<file path="src/rtl/riscv_dmi_target.sv">
// DMI target front-end: one DMI request at a time onto the debug-module
// register bus, with a grant timeout for a stalled backend.
module riscv_dmi_target #(
  parameter int ADDR_WIDTH     = 7,
  parameter int DATA_WIDTH     = 32,
  parameter int TIMEOUT_CYCLES = 255
) (
  input  logic                  clk_i,
  input  logic                  rst_i,
  input  logic                  dmi_req_valid_i,
  output logic                  dmi_req_ready_o,
  input  logic [ADDR_WIDTH-1:0] dmi_req_addr_i,
  input  logic [DATA_WIDTH-1:0] dmi_req_data_i,
  input  logic [1:0]            dmi_req_op_i,
  output logic                  dmi_resp_valid_o,
  input  logic                  dmi_resp_ready_i,
  output logic [DATA_WIDTH-1:0] dmi_resp_data_o,
  output logic [1:0]            dmi_resp_op_o,
  output logic                  reg_req_o,
  output logic                  reg_we_o,
  output logic [ADDR_WIDTH-1:0] reg_addr_o,
  output logic [DATA_WIDTH-1:0] reg_wdata_o,
  input  logic                  reg_gnt_i,
  input  logic                  reg_rvalid_i,
  input  logic [DATA_WIDTH-1:0] reg_rdata_i,
  input  logic                  reg_err_i
);

  localparam int TW = (TIMEOUT_CYCLES > 0) ?
                      $clog2(TIMEOUT_CYCLES + 1) : 1;
  localparam int TLAST_INT = (TIMEOUT_CYCLES > 0) ?
                             TIMEOUT_CYCLES - 1 : 0;
  localparam logic [TW-1:0] TLAST = TW'(TLAST_INT);
  localparam logic TO_EN = (TIMEOUT_CYCLES != 0);

  localparam logic [1:0] OP_NOP   = 2'd0;
  localparam logic [1:0] OP_READ  = 2'd1;
  localparam logic [1:0] OP_WRITE = 2'd2;
  localparam logic [1:0] OP_RSVD  = 2'd3;
  localparam logic [1:0] ST_OK    = 2'd0;
  localparam logic [1:0] ST_FAIL  = 2'd2;

  typedef enum logic [1:0] {
    IDLE,
    REQ,
    WAIT,
    RESP
  } state_e;

  state_e                state_q, state_d;
  logic [TW-1:0]         timer_q, timer_d;
  logic [ADDR_WIDTH-1:0] addr_q;
  logic [DATA_WIDTH-1:0] data_q;
  logic [1:0]            op_q;
  logic [DATA_WIDTH-1:0] rdata_q, rdata_d;
  logic [1:0]            rop_q, rop_d;
  logic                  capture;
  logic [DATA_WIDTH-1:0] done_data;
  logic [1:0]            done_op;

  // Completion result, shared by the REQ fast path and WAIT.
  always_comb begin
    done_op   = reg_err_i ? ST_FAIL : ST_OK;
    done_data = '0;
    if (!reg_err_i && op_q == OP_READ) begin
      done_data = reg_rdata_i;
    end
  end

  always_comb begin
    state_d = state_q;
    timer_d = timer_q;
    rdata_d = rdata_q;
    rop_d   = rop_q;
    capture = 1'b0;
    unique case (state_q)
      IDLE: begin
        if (dmi_req_valid_i) begin
          capture = 1'b1;
          timer_d = '0;
          rdata_d = '0;
          unique case (dmi_req_op_i)
            OP_NOP: begin
              state_d = RESP;
              rop_d   = ST_OK;
            end
            OP_RSVD: begin
              state_d = RESP;
              rop_d   = ST_FAIL;
            end
            default: state_d = REQ;
          endcase
        end
      end
      REQ: begin
        if (reg_gnt_i) begin
          if (reg_rvalid_i) begin
            state_d = RESP;
            rdata_d = done_data;
            rop_d   = done_op;
          end else begin
            state_d = WAIT;
          end
        end else if (TO_EN && timer_q == TLAST) begin
          state_d = RESP;
          rdata_d = '0;
          rop_d   = ST_FAIL;
        end else if (timer_q != '1) begin
          timer_d = timer_q + 1'b1;
        end
      end
      WAIT: begin
        if (reg_rvalid_i) begin
          state_d = RESP;
          rdata_d = done_data;
          rop_d   = done_op;
        end
      end
      RESP: begin
        if (dmi_resp_ready_i) begin
          state_d = IDLE;
        end
      end
      default: state_d = IDLE;
    endcase
  end

  always_ff @(posedge clk_i or posedge rst_i) begin
    if (rst_i) begin
      state_q <= IDLE;
      timer_q <= '0;
      addr_q  <= '0;
      data_q  <= '0;
      op_q    <= '0;
      rdata_q <= '0;
      rop_q   <= '0;
    end else begin
      state_q <= state_d;
      timer_q <= timer_d;
      rdata_q <= rdata_d;
      rop_q   <= rop_d;
      if (capture) begin
        addr_q <= dmi_req_addr_i;
        data_q <= dmi_req_data_i;
        op_q   <= dmi_req_op_i;
      end
    end
  end

  // Gating with rst_i makes handshakes drop the moment reset asserts.
  assign dmi_req_ready_o  = (state_q == IDLE) & ~rst_i;
  assign dmi_resp_valid_o = (state_q == RESP) & ~rst_i;
  assign dmi_resp_data_o  = rdata_q;
  assign dmi_resp_op_o    = rop_q;
  assign reg_req_o        = (state_q == REQ) & ~rst_i;
  assign reg_we_o         = reg_req_o & (op_q == OP_WRITE);
  assign reg_addr_o       = addr_q;
  assign reg_wdata_o      = data_q;

endmodule

</file>
<file path="config.mk">
export PLATFORM = ihp-sg13g2
export DESIGN_NAME = riscv_dmi_target
export DESIGN_NICKNAME = d
export VERILOG_FILES = /design/src/rtl/riscv_dmi_target.sv
export SDC_FILE = /design/constraint.sdc
export NUM_CORES = 1
export LEC_CHECK = 0
export BUFFER_PORTS_ARGS = -buffer_cell sg13g2_buf_2
export CAP_MARGIN = 15
export CORE_AREA = 25 25 172 131
export CTS_CLUSTER_DIAMETER = 40
export DETAILED_ROUTE_END_ITERATION = 16
export DIE_AREA = 0 0 197 156
export PLACE_DENSITY = 0.8
export SETUP_SLACK_MARGIN = 0.05
export SLEW_MARGIN = 10
export SYNTH_ARGS = -nofsm -noshare
export SYNTH_HDL_FRONTEND = slang
export SYNTH_SLANG_ARGS = --single-unit
export TNS_END_PERCENT = 100
</file>
<file path="constraint.sdc">
create_clock -name clk_i -period 2.7 [get_ports clk_i]
set_clock_uncertainty 0.05 [all_clocks]
set_input_delay 0.27 -clock clk_i [delete_from_list [all_inputs] [get_ports clk_i]]
set_output_delay 0.27 -clock clk_i [all_outputs]
set_load 0.005 [all_outputs]
</file>
# Word-level counts from Yosys, hierarchy flattened

Cells that the tools add are included.

Bits in registers: 85
Bits in latches: 0
RAM bits: 0
Memory bits (read-only): 0
Input bits: 80
Output and inout port bits: 77
Logic and storage cells: 68
Memories: 0

Add/sub/neg operators: 1
Multiply operators: 0
Divide/modulo/power cells: 0
Magnitude comparators: 0
Equal/unequal tests: 16
Shift operators: 0
Mux-type cells: 28
Bitwise operators: 5
Reduce and logical (&&, ||, !) cells: 11

Operator list:

| cell                | count |
|---|---|
| $mux 32             | 5 |
| $pmux 32 s3         | 1 |
| $mux 8              | 4 |
| $mux 2              | 11 |
| $pmux 8 s2          | 1 |
| $ne 2x2->1 const B  | 6 |
| $add 8x1->8 const B | 1 |
| $eq 2x2->1 const B  | 4 |
| $eq 8x8->1 const B  | 1 |
| $ne 8x8->1 const B  | 1 |
| $pmux 2 s4          | 1 |
| $reduce_and 4->1    | 2 |
| $pmux 2 s3          | 1 |
| $reduce_and 5->1    | 1 |
| $and 1x1->1         | 4 |
| $eq 2x1->1 const B  | 2 |
| $logic_not 2->1     | 2 |
| $pmux 2 s2          | 1 |
| $mux 1              | 3 |
| $ne 3x1->1 const B  | 1 |
| $ne 3x3->1 const B  | 1 |
| $reduce_and 3->1    | 1 |
| $reduce_bool 3->1   | 1 |
| $reduce_bool 2->1   | 1 |
| 4 further kinds     | 4 |

# Longest topological paths before layout

Gate-level depths: netlist of run 1.

Depth in word-level cells: 6
Gate-level depth with buffers: 8
Mapped depth without buffers: 5

# Least setup slack after synthesis of run 1

No wires, ideal clock.

Kind: input port to output port
From: input rst_i
To: output dmi_resp_valid_o
Arrival time: 1.823 ns
Required time: 2.380 ns
Setup slack: 0.557 ns
Stages: 2
Buffers on the path: 0
Cells stage by stage: inv_1 -> and3_1

Cells in the longest elaborated chain, start to end: 2

Ends and longest elaborated chain:

| element         | RTL line | text |
|---|---|---|
| start, declared | 9        | `input logic rst_i,` |
| $not 1->1       | 152      | `assign dmi_resp_valid_o = (state_q == RESP) & ~rst_i;` |
| $and 1x1->1     | 152      |  |
| end, declared   | 15       | `output logic dmi_resp_valid_o,` |

No other way between the ends.

# Worst setup path after layout of run 1

From: register timer_q[4]
To: register rdata_q[4], in the netlist dmi_resp_data_o[4]

Cells in the longest elaborated chain, start to end: 3

Ends and longest elaborated chain:

| element                    | RTL line | text |
|---|---|---|
| start, declared            | 51       | `logic [TW-1:0] timer_q, timer_d;` |
| start signal, assigned     | 139      | `timer_q <= timer_d;` |
| $eq 8x8->1                 | 104      | `end else if (TO_EN && timer_q == TLAST) begin` |
| $ne 3x3->1 (no line)       | -        |  |
| $reduce_and 3->1 (no line) | -        |  |
| end signal, assigned       | 140      | `rdata_q <= rdata_d;` |
| end, declared              | 55       | `logic [DATA_WIDTH-1:0] rdata_q, rdata_d;` |

No other way between the ends.
A chain may end at the register's enable or synchronous reset.

==> results of run 1 <==
[cells by family (layout without fill, tap and decap cells)]
family,Yosys count,count (layout)
flops,85,85
simple gates,77,77
compound gates,58,58
mux,42,42
buf+inv,20,222
xor+xnor,1,1
[per-layer routing]
layer | GRT usage (%) | routed length (um)
Metal2 | 14.5 | 7110
Metal3 | 12.5 | 8130
Metal4 | 0 | 117
Metal5 | 0 | 0
[worst max-delay path: cells and delay by family (launching register included)]
kind                   cells  cell delay [ns]
AO/OA/AOI/OAI              2             0.50
AND/OR/NAND/NOR            3             0.37
buffers and inverters      2             0.36
flip-flops                 1             0.23
[cell usage after synthesis (all sizes together), types with 2 or more instances]
cell type / number / area [sq um]
dfrbpq: 85 / 4160
nor3: 2 / 25.4
o21ai: 14 / 127
a22oi: 2 / 21.7
mux2: 41 / 744
or2: 2 / 20.0
inv: 5 / 27.2
nor2b: 37 / 357
nor2: 7 / 54.4
buf: 15 / 278
and3: 3 / 38.1
nand2: 8 / 58.1
nand3: 6 / 54.4
and2: 2 / 18.1
a21oi: 5 / 50.8
a21o: 35 / 445
a221oi: 2 / 29.0
nand2b: 5 / 45.4
[per-stage QoR]
stage	hold slack [ns]	power, uW
2_1_floorplan	0.213	3140
3_3_place_gp	0.220	3540
3_5_place_dp	0.217	3560
4_1_cts	0.102	4860
5_1_grt	0.0964	5040
6_report	0.116	4820
[worst min path at each step]
stage | slack (ns) | endpoint | start
global placement | 0.22 | dmi_resp_op_o[0] | dmi_resp_op_o[0]
CTS | 0.10 | dmi_resp_data_o[18] | reg_rdata_i[18]
finish | 0.12 | dmi_resp_data_o[22] | reg_rdata_i[22]
global route | 0.1 | reg_wdata_o[25] | dmi_req_data_i[25]
floorplan | 0.21 | dmi_resp_op_o[0] | dmi_resp_op_o[0]
detailed placement | 0.22 | dmi_resp_op_o[0] | dmi_resp_op_o[0]
[sequential cells by signal (all words and copies together) (netlist names)]
name	cells
state_q	2
dmi_resp_op_o	2
timer_q	8
dmi_resp_data_o	32
op_q	2
reg_wdata_o	32
reg_addr_o	7
[cell usage in the layout (no fill, tap or decap)]
| cell | netlist | routed |
|---|---|---|
| buf_2 | 1 | 156 |
| dfrbpq_1 | 85 | 85 |
| mux2_1 | 41 | 41 |
| a21o_1 | 35 | 35 |
| buf_1 | 4 | 33 |
| nor2b_1 | 31 | 31 |
| inv_1 | 5 | 16 |
| buf_16 | 1 | 16 |
| o21ai_1 | 14 | 14 |
| nand2_1 | 8 | 8 |
| nor2_1 | 6 | 6 |
| nor2b_2 | 6 | 6 |
| nand3_1 | 6 | 6 |
| nand2b_1 | 5 | 5 |
| a21oi_1 | 4 | 4 |
| and3_1 | 3 | 3 |
| a221oi_1 | 2 | 2 |
| and2_1 | 2 | 2 |
| a22oi_1 | 2 | 2 |
| and4_1 | 1 | 1 |
| nand3b_1 | 1 | 1 |
| xnor2_1 | 1 | 1 |
| or2_1 | 1 | 1 |
| a21oi_2 | 1 | 1 |
| nor3_2 | 1 | 1 |
| nor3_1 | 1 | 1 |
| or2_2 | 1 | 1 |
| mux4_1 | 1 | 1 |
| nor2_2 | 1 | 1 |
| or4_2 | 1 | 1 |
| nand4_1 | 1 | 1 |
| nor4_1 | 1 | 1 |
| buf_8 | 7 | 1 |
[power groups by stage]
stage	Combinational [uW]	Clock (uW)	Sequential, uW
2_1_floorplan	656	0	2480
3_3_place_gp	1030	0	2510
3_5_place_dp	1060	0	2500
4_1_cts	1050	1310	2500
5_1_grt	1140	1360	2540
6_report	1040	1290	2490
[area by class of cell]
class / count / share of cell area, %
flip-flops and latches: 85 / 47.0
repair buffers: 189 / 18.7
clock inverters: 11 / 0.676
clock buffers: 17 / 8.46
inverters: 5 / 0.307
multi-input cells: 178 / 24.9
==> reports/results.txt, run 1 <==
run status -> finished with violations
failing checks -> max-fanout violations
Die Wd -> 197 um
R2R Path End -> dmi_resp_data_o[4]
part of the power in combinational logic -> 21.5%
sw frac -> 20.7%
critical path's largest stage delay -> 0.39 ns
post-synthesis compound-gate area fraction -> 10.1%
CP max stage cell -> a221oi_1
root buffer cell -> buf_8
fill count -> 746
unrepaired setup endpoints after global routing -> no
vias -> 2,720
Period Utilization, post-route -> 60.3%
final hold violation count -> 0
worst setup path startpoint -> timer_q[4]
launching element type of the critical path -> register
WL/cell -> 31.7 um
max-fanout violation count -> 1
CP Class -> reg2reg
Cell Area, Synth -> 6680 sq um
maximum vdd ir drop -> 0.00680 V
Setup TNS Final -> 0 ns
die height -> 156 um
Clock power frac -> 26.8%
Post-CTS Setup Bufs -> 0
CTS tree -> built
vias in the first global route -> 3,074
post-cts hold buffer count -> 0
first-pass GRT wire length -> 22.4 mm
Layout area overhead -> 32.8%
initial antenna violation count -> 0
Worst-path clk slew -> 0.03 ns
vias per std cell -> 5.61
Core Region -> 14,900 sq um
syn avg cell area -> 23.6 sq um
DRC viols -> 0
routability congestion estimate -> 0.604
Sw Pwr -> 1000 uW
# clock sinks -> 85
total wire length -> 15.4 mm
worst skew pair latency -> 0.29 ns
nets -> 556
max-capacitance violation count -> 0
share of cells above drive strength 1 -> 37.9%
pin count of the biggest net entering global routing -> 17
Synth Register Bits -> 85
Clock Path Buffers -> 2
post-CTS sizing -> 0
LEAKAGE -> 0.453 uW
end of the critical path -> dmi_resp_data_o[4]
die area -> 30,700 sq um
mux cell area share after synthesis -> 11.7%
TritonRoute pass-1 iters -> 4
CTS H-tree lvls -> 4
remaining antenna violation count -> 0
min Tclk post-route -> 1.63 ns
Post-Syn Instances -> 283
CTS Buf Count -> 17
Initial Util -> 44.7%
gr ovfl total -> 0
Post-Place Setup Slack -> 1.07 ns
yosys warns -> 1
DP Area -> 8050 sq um
hold depth -> 2
internal power -> 3820 uW
sequential fraction of the synthesis area -> 62.4%
Post-Route Utilization -> 59.3%
final instance area -> 8860 sq um
most used cell, CP -> buf_1
fraction of the mapped netlist area in simple logic gates -> 11.0%
final setup margin -> 1.07 ns
multi-input logic area -> 2210 sq um
syn nets -> 363
Max FO, Critical Path -> 8
fmax -> 614 MHz
Flop pwr share -> 51.7%
ant diodes -> 0
max-slew violations -> 0
R2R setup slack -> 1.07 ns
Slew HR -> 84.0%
I/O pin count -> 157
Tap Count -> 0
XOR/XNOR Fraction of Synth Area -> 0.217%
reg-to-reg critical path startpoint -> timer_q[4]
CP endpoint kind -> register
WP data arrival -> 1.75 ns
DP HPWL -> 12.8 mm
Main synth FF type -> dfrbpq_1
Final setup viols -> 0
cell row count -> 27
Worst Hold Class -> in2reg
Worst Reg2Reg Path Length in Cells -> 7
Req. time, crit path -> 2.82 ns
Post-Layout Cell Count -> 485
1st-iter DRT viols -> 121
dpl cells -> 457
I/O Buffers -> 156
largest family of logic cells by synthesized area -> multiplexers
Power Density -> 544 nW/um^2
Synth cell types -> 34
FF+latch area -> 4160 sq um
GRT Util Overall -> 6.71%
worst slew pin tran -> 0.402 ns
crit path cell chain -> and3_1 -> nand3b_1 -> a221oi_1 -> buf_1 -> buf_1 -> nor2b_1 -> a21o_1
Note: power is estimated with default switching activity, not from simulation.
==> run 2: changes to the inputs <==
clock period = 1.6 ns   (was 2.7 ns; I/O delays follow)
==> run 2 against run 1 <==
Effect of this change:
- the run still ends with max-fanout violations unresolved
- worst hold slack lost 0.10 ns
- power rose by 73%
- sequential power grew 69%
- clock power up 70%
- sequential share of layout area fell by 4.0 points
- die area unchanged
- register-to-register slack lost 0.90 ns
- largest cell class unchanged
==> reports/results.txt, run 2 (synthesis results as in run 1) <==
run status -> finished with violations (unchanged)
failing checks -> max-fanout violations (unchanged)
sw frac -> 21.2% (was 20.7%)
Max FO, Critical Path -> 8 (unchanged)
internal power -> 6560 uW (was 3820 uW)
Sw Pwr -> 1760 uW (was 1000 uW)
routability congestion estimate -> 0.609 (was 0.604)
Worst-path clk slew -> 0.03 ns (about the same)
GRT Util Overall -> 7.31% (was 6.71%)
vias per std cell -> 5.58 (was 5.61)
1st-iter DRT viols -> 210 (was 121)
vias -> 3,007 (was 2,720)
Core Region -> 14,900 sq um (unchanged)
Worst Hold Class -> in2reg (unchanged)
share of cells above drive strength 1 -> 36.5% (was 37.9%)
I/O Buffers -> 156 (unchanged)
vias in the first global route -> 3,243 (was 3,074)
final hold violation count -> 0 (unchanged)
CTS H-tree lvls -> 4 (unchanged)
max-slew violations -> 0 (unchanged)
HP Start -> dmi_req_addr_i[6] (was reg_rdata_i[22])
worst slew pin tran -> 0.278 ns (was 0.402 ns)
Slew HR -> 88.9% (was 84.0%)
multi-input logic area -> 2210 sq um (about the same)
CP endpoint kind -> output pin (was register)
remaining antenna violation count -> 0 (unchanged)
CTS tree -> built (unchanged)
WP data arrival -> 1.26 ns (was 1.75 ns)
CP Class -> reg2out (was reg2reg)
root buffer cell -> buf_8 (unchanged)
LEAKAGE -> 0.426 uW (was 0.453 uW)
Layout area overhead -> 45.1% (was 32.8%)
part of the power in combinational logic -> 23.0% (was 21.5%)
fill count -> 666 (was 746)
Power Density -> 859 nW/um^2 (was 544 nW/um^2)
Die Wd -> 197 um (unchanged)
Req. time, crit path -> 1.39 ns (was 2.82 ns)
I/O pin count -> 157 (unchanged)
Initial Util -> 44.7% (unchanged)
DP HPWL -> 13.0 mm (was 12.8 mm)
min Tclk post-route -> 1.47 ns
CTS Buf Count -> 17 (unchanged)
Clock Path Buffers -> 2 (unchanged)
R2R setup slack -> 0.17 ns (was 1.07 ns)
maximum vdd ir drop -> 0.0128 V (was 0.00680 V)
Post-Place Setup Slack -> 0.0685 ns (was 1.07 ns)
nets -> 610 (was 556)
cell row count -> 27 (unchanged)
Post-Route Utilization -> 64.8% (was 59.3%)
TritonRoute pass-1 iters -> 4 (unchanged)
worst skew pair latency -> 0.29 ns (about the same)
gr ovfl total -> 0 (unchanged)
ant diodes -> 0 (unchanged)
pin count of the biggest net entering global routing -> 17 (unchanged)
max-fanout violation count -> 1 (unchanged)
WL/cell -> 31.6 um (was 31.7 um)
total wire length -> 17.0 mm (was 15.4 mm)
hold endpoint -> reg_addr_o[6] (was dmi_resp_data_o[22])
Final setup viols -> 0 (unchanged)
FF+latch area -> 4160 sq um (unchanged)
R2R Path End -> dmi_resp_data_o[28] (was dmi_resp_data_o[4])
hold depth -> 2 (unchanged)
highest-count cells in the layout ignoring fill and taps -> buf_2 (164), dfrbpq_1 (85), dlygate4sd3_1 (43) (was buf_2 (156), dfrbpq_1 (85), mux2_1 (41))
initial antenna violation count -> 0 (unchanged)
Setup TNS Final -> 0 ns (unchanged)
DP Area -> 8110 sq um (was 8050 sq um)
Flop pwr share -> 50.7% (was 51.7%)
fmax -> 681 MHz
final instance area -> 9690 sq um (was 8860 sq um)
Worst Reg2Reg Path Length in Cells -> 8 (was 7)
most common cell after layout, fill and taps aside -> buf_2 (unchanged)
reg-to-reg critical path startpoint -> timer_q[4] (unchanged)
# clock sinks -> 85 (unchanged)
final setup margin -> 0.133 ns (was 1.07 ns)
Tap Count -> 0 (unchanged)
Clock power frac -> 26.3% (was 26.8%)
launching element type of the critical path -> register (unchanged)
max-capacitance violation count -> 0 (unchanged)
die area -> 30,700 sq um (unchanged)
first-pass GRT wire length -> 24.5 mm (was 22.4 mm)
unrepaired setup endpoints after global routing -> no (unchanged)
die height -> 156 um (unchanged)
DRC viols -> 0 (unchanged)
Period Utilization, post-route -> 91.7%
run 2: cell count changes in the layout (fill, tap and decap cells not counted), sizes merged:
cell	change
dlygate4sd3	+43
buf	+11
run 2: critical path: stages, from the launching register on:
cell and delay, ns:
dfrbpq_1 0.18, buf_2 0.11, buf_1 0.10, nand2b_2 0.14, buf_2 0.14, nor2_1 0.09, and3_1 0.14, buf_2 0.08
run 2: worst max path at each step:
stage | startpoint | cells after the start | slack [ns] | end
global route | state_q[1] | 7 | 0.05 | reg_we_o
CTS | timer_q[4] | 7 | 0.05 | dmi_resp_data_o[16]
global placement | timer_q[1] | 7 | 0.17 | dmi_resp_data_o[12]
detailed placement | timer_q[4] | 7 | 0.07 | dmi_resp_data_o[16]
finish | state_q[1] | 7 | 0.13 | reg_we_o
floorplan | rst_i | 2 | 0.35 | dmi_resp_valid_o
run 2: layout make-up:
type	instances	share of cell area, %
flip-flops and latches	85	43.0
repair buffers	243	25.5
multi-input cells	178	22.8
clock buffers	17	7.73
clock inverters	11	0.618
inverters	5	0.300
run 2: timing repair:
action	in CTS	in global routing
cloned	0	0
hold buffers	36	7
setup endpoints to repair	1	28
gates resized for setup	1	6
hold endpoints to repair	36	7
pin swaps	0	2
setup buffers	0	4
run 2: per-layer routing:
metal	vias to the layer above	track usage [%]	routed length [um]	share of wire, %
Metal2	1398	16.4	8160	48
Metal3	52	13.2	8510	50
Metal5	-	0	0	0
Metal4	0	0	336	2.0
Metal1	1557	-	-	-
run 2: per-stage QoR:
step,hold WS (ns),cells,total power (uW)
2_1_floorplan,0.213,283,5290
3_3_place_gp,0.242,464,5990
3_5_place_dp,0.240,464,6050
4_1_cts,0.00117,528,8310
5_1_grt,0.00115,539,8690
6_report,0.0139,539,8320
run 2: power by group through the flow:
stage	Combinational, uW	Sequential [uW]	Clock (uW)
after detailed placement	1820	4230	0
after CTS	1870	4220	2220
after global routing	2090	4290	2310
final	1920	4220	2190
after floorplan	1110	4180	0
after global placement	1770	4230	0
==> run 3: changes to the inputs <==
CORE_AREA = 17 17 164 123   (was 25 25 172 131)
CTS_BUF_LIST = sg13g2_buf_16   (was unset)
DIE_AREA = 0 0 181 140   (was 0 0 197 156)
==> run 3 against run 2 <==
Effect of this change:
- the flow still finishes with violations (max-fanout violations)
- final cell count decreased by 7.6%
- sequential power about the same
- via count decreased by 7.9%
- sequential share of layout area increased by 3.3 points
- wire length decreased by 14%
- critical path depth unchanged
- power decreased by 1.0%
- combinational power decreased by 7%
- first-iteration DRC count decreased by 44%
- worst hold slack improved by 0.074 ns
- register-to-register slack about the same
- worst setup slack improved by 0.0022 ns
==> reports/results.txt, run 3 (synthesis results as in run 1) <==
I/O pin count -> 157 (unchanged)
1st-iter DRT viols -> 117 (was 210)
TritonRoute pass-1 iters -> 4 (unchanged)
fill count -> 709 (was 666)
min Tclk post-route -> 1.47 ns (about the same)
vias -> 2,770 (was 3,007)
launching element type of the critical path -> register (unchanged)
fmax -> 682 MHz (was 681 MHz)
critical path's largest stage delay -> 0.19 ns (was 0.18 ns)
failing checks -> max-fanout violations (unchanged)
# clock sinks -> 85 (unchanged)
remaining antenna violation count -> 0 (unchanged)
first-pass GRT wire length -> 21.6 mm (was 24.5 mm)
maximum vdd ir drop -> 0.00434 V (was 0.0128 V)
max-fanout violation count -> 1 (unchanged)
Initial Util -> 44.7% (unchanged)
dpl cells -> 465 (was 464)
nets -> 569 (was 610)
GRT Util Overall -> 7.68% (was 7.31%)
Metal2 WL -> 6.87 mm (was 8.16 mm)
CTS Buf Count -> 17 (unchanged)
initial antenna violation count -> 0 (unchanged)
die height -> 140 um (was 156 um)
die area -> 25,300 sq um (was 30,700 sq um)
FF+latch area -> 4160 sq um (unchanged)
final hold violation count -> 0 (unchanged)
Req. time, crit path -> 1.39 ns (about the same)
Power Density -> 916 nW/um^2 (was 859 nW/um^2)
unrepaired setup endpoints after global routing -> yes (was no)
WL/cell -> 29.2 um (was 31.6 um)
Worst-path clk slew -> 0.03 ns (about the same)
WL Metal4 -> 55 um (was 336 um)
Layout area overhead -> 34.8% (was 45.1%)
vias per std cell -> 5.56 (was 5.58)
ant diodes -> 0 (unchanged)
routability congestion estimate -> 0.608 (was 0.609)
Final setup viols -> 0 (unchanged)
WP data arrival -> 1.26 ns (about the same)
DP HPWL -> 11.8 mm (was 13.0 mm)
worst skew pair latency -> 0.21 ns (was 0.29 ns)
gr ovfl total -> 0 (unchanged)
post-cts hold buffer count -> 0 (was 36)
share of cells above drive strength 1 -> 38.8% (was 36.5%)
worst slew pin tran -> 0.249 ns (was 0.278 ns)
Max FO, Critical Path -> 8 (unchanged)
Core Region -> 14,900 sq um (unchanged)
CP max stage cell -> dfrbpq_1 (unchanged)
vias in the first global route -> 3,147 (was 3,243)
max-capacitance violation count -> 0 (unchanged)
Setup TNS Final -> 0 ns (unchanged)
max-slew violations -> 0 (unchanged)
run status -> finished with violations (unchanged)
cell row count -> 27 (unchanged)
CP Class -> reg2out (unchanged)
CTS H-tree lvls -> 4 (unchanged)
most common cell after layout, fill and taps aside -> buf_2 (unchanged)
CTS tree -> built (unchanged)
total wire length -> 14.6 mm (was 17.0 mm)
CP endpoint kind -> output pin (unchanged)
root buffer cell -> buf_16 (was buf_8)
Slew HR -> 90.1% (was 88.9%)
Metal3 WL post-DR -> 7.63 mm (was 8.51 mm)
most used cell, CP -> buf_2 (unchanged)
highest-count cells in the layout ignoring fill and taps -> buf_2 (163), dfrbpq_1 (85), mux2_1 (41) (was buf_2 (164), dfrbpq_1 (85), dlygate4sd3_1 (43))
Tap Count -> 0 (unchanged)
pin count of the biggest net entering global routing -> 17 (unchanged)
crit path cell chain -> buf_2 -> buf_1 -> nand2b_1 -> buf_2 -> nor2_1 -> and3_1 -> buf_2 (was buf_2 -> buf_1 -> nand2b_2 -> buf_2 -> nor2_1 -> and3_1 -> buf_2)
Die Wd -> 181 um (was 197 um)
I/O Buffers -> 156 (unchanged)
Worst Hold Class -> in2reg (unchanged)
Clock Path Buffers -> 2 (unchanged)
Period Utilization, post-route -> 91.6% (was 91.7%)
Post-Layout Cell Count -> 498 (was 539)
DRC viols -> 0 (unchanged)
multi-input logic area -> 2210 sq um (about the same)
LEAKAGE -> 0.452 uW (was 0.426 uW)
power after layout -> 8240 uW (was 8320 uW)
-- run 3: changes by cell type in the layout (fill, tap and decap cells not counted), sizes merged --
cell / before / now
dlygate4sd3: 43 / 0
buf: 217 / 219
-- run 3: where the power goes --
group | switching (uW) | internal [uW]
Clock | 683 | 1550
Sequential | 295 | 3920
Combinational | 737 | 1050
-- run 3: stage by stage --
stage	utilization [%]	cell area (sq um)	worst slack, ns	hold slack (ns)
after floorplan	-	6680	0.349	0.213
after global placement	54.3	8110	0.220	0.218
after detailed placement	54.4	8130	0.155	0.222
after CTS	60.0	8960	0.0705	0.0676
after global routing	60.2	9000	0.0216	0.0655
final	60.2	9000	0.135	0.0876
-- run 3: timing repair --
item                                    4_1_cts  5_1_grt
gates resized for setup                       0        2
endpoints found under the setup margin        0       32
hold endpoints to repair                      0        0
setup buffers                                 0        5
-- run 3: per-layer routing --
layer | vias to the layer above | part of all wire (%) | global-route usage (%)
Metal5 | - | 0 | 0
Metal1 | 1477 | - | -
Metal2 | 1275 | 47 | 16.8
Metal3 | 18 | 52 | 14.2
Metal4 | 0 | 0.38 | 0
-- run 3: worst max-delay path, delay by kind of cell (launching register included) --
kind	cells	cell delay, ns
buf+inv	4	0.49
simple gates	3	0.35
flops	1	0.19
-- run 3: worst paths after layout --
check / from / to / slack (ns) / cells past startpoint
worst min-delay path: reg_rdata_i[3] / dmi_resp_data_o[3] / 0.09 / 2
worst max-delay path: state_q[0] / reg_we_o / 0.13 / 7
worst max register to register: state_q[0] / timer_q[3] / 0.18 / 8
max in group asynchronous: rst_i / dmi_resp_data_o[4] / 0.81 / 4
min in group asynchronous: rst_i / timer_q[6] / 0.18 / 2
worst min register to register: dmi_resp_op_o[0] / dmi_resp_op_o[0] / 0.22 / 1
-- run 3: final cells by class --
class / count / share of cell area (%)
multi-input combinational: 178 / 24.5
clock buffer: 17 / 8.57
timing repair buffer: 202 / 19.7
clock inverter: 11 / 0.665
sequential: 85 / 46.3
inverter: 5 / 0.323
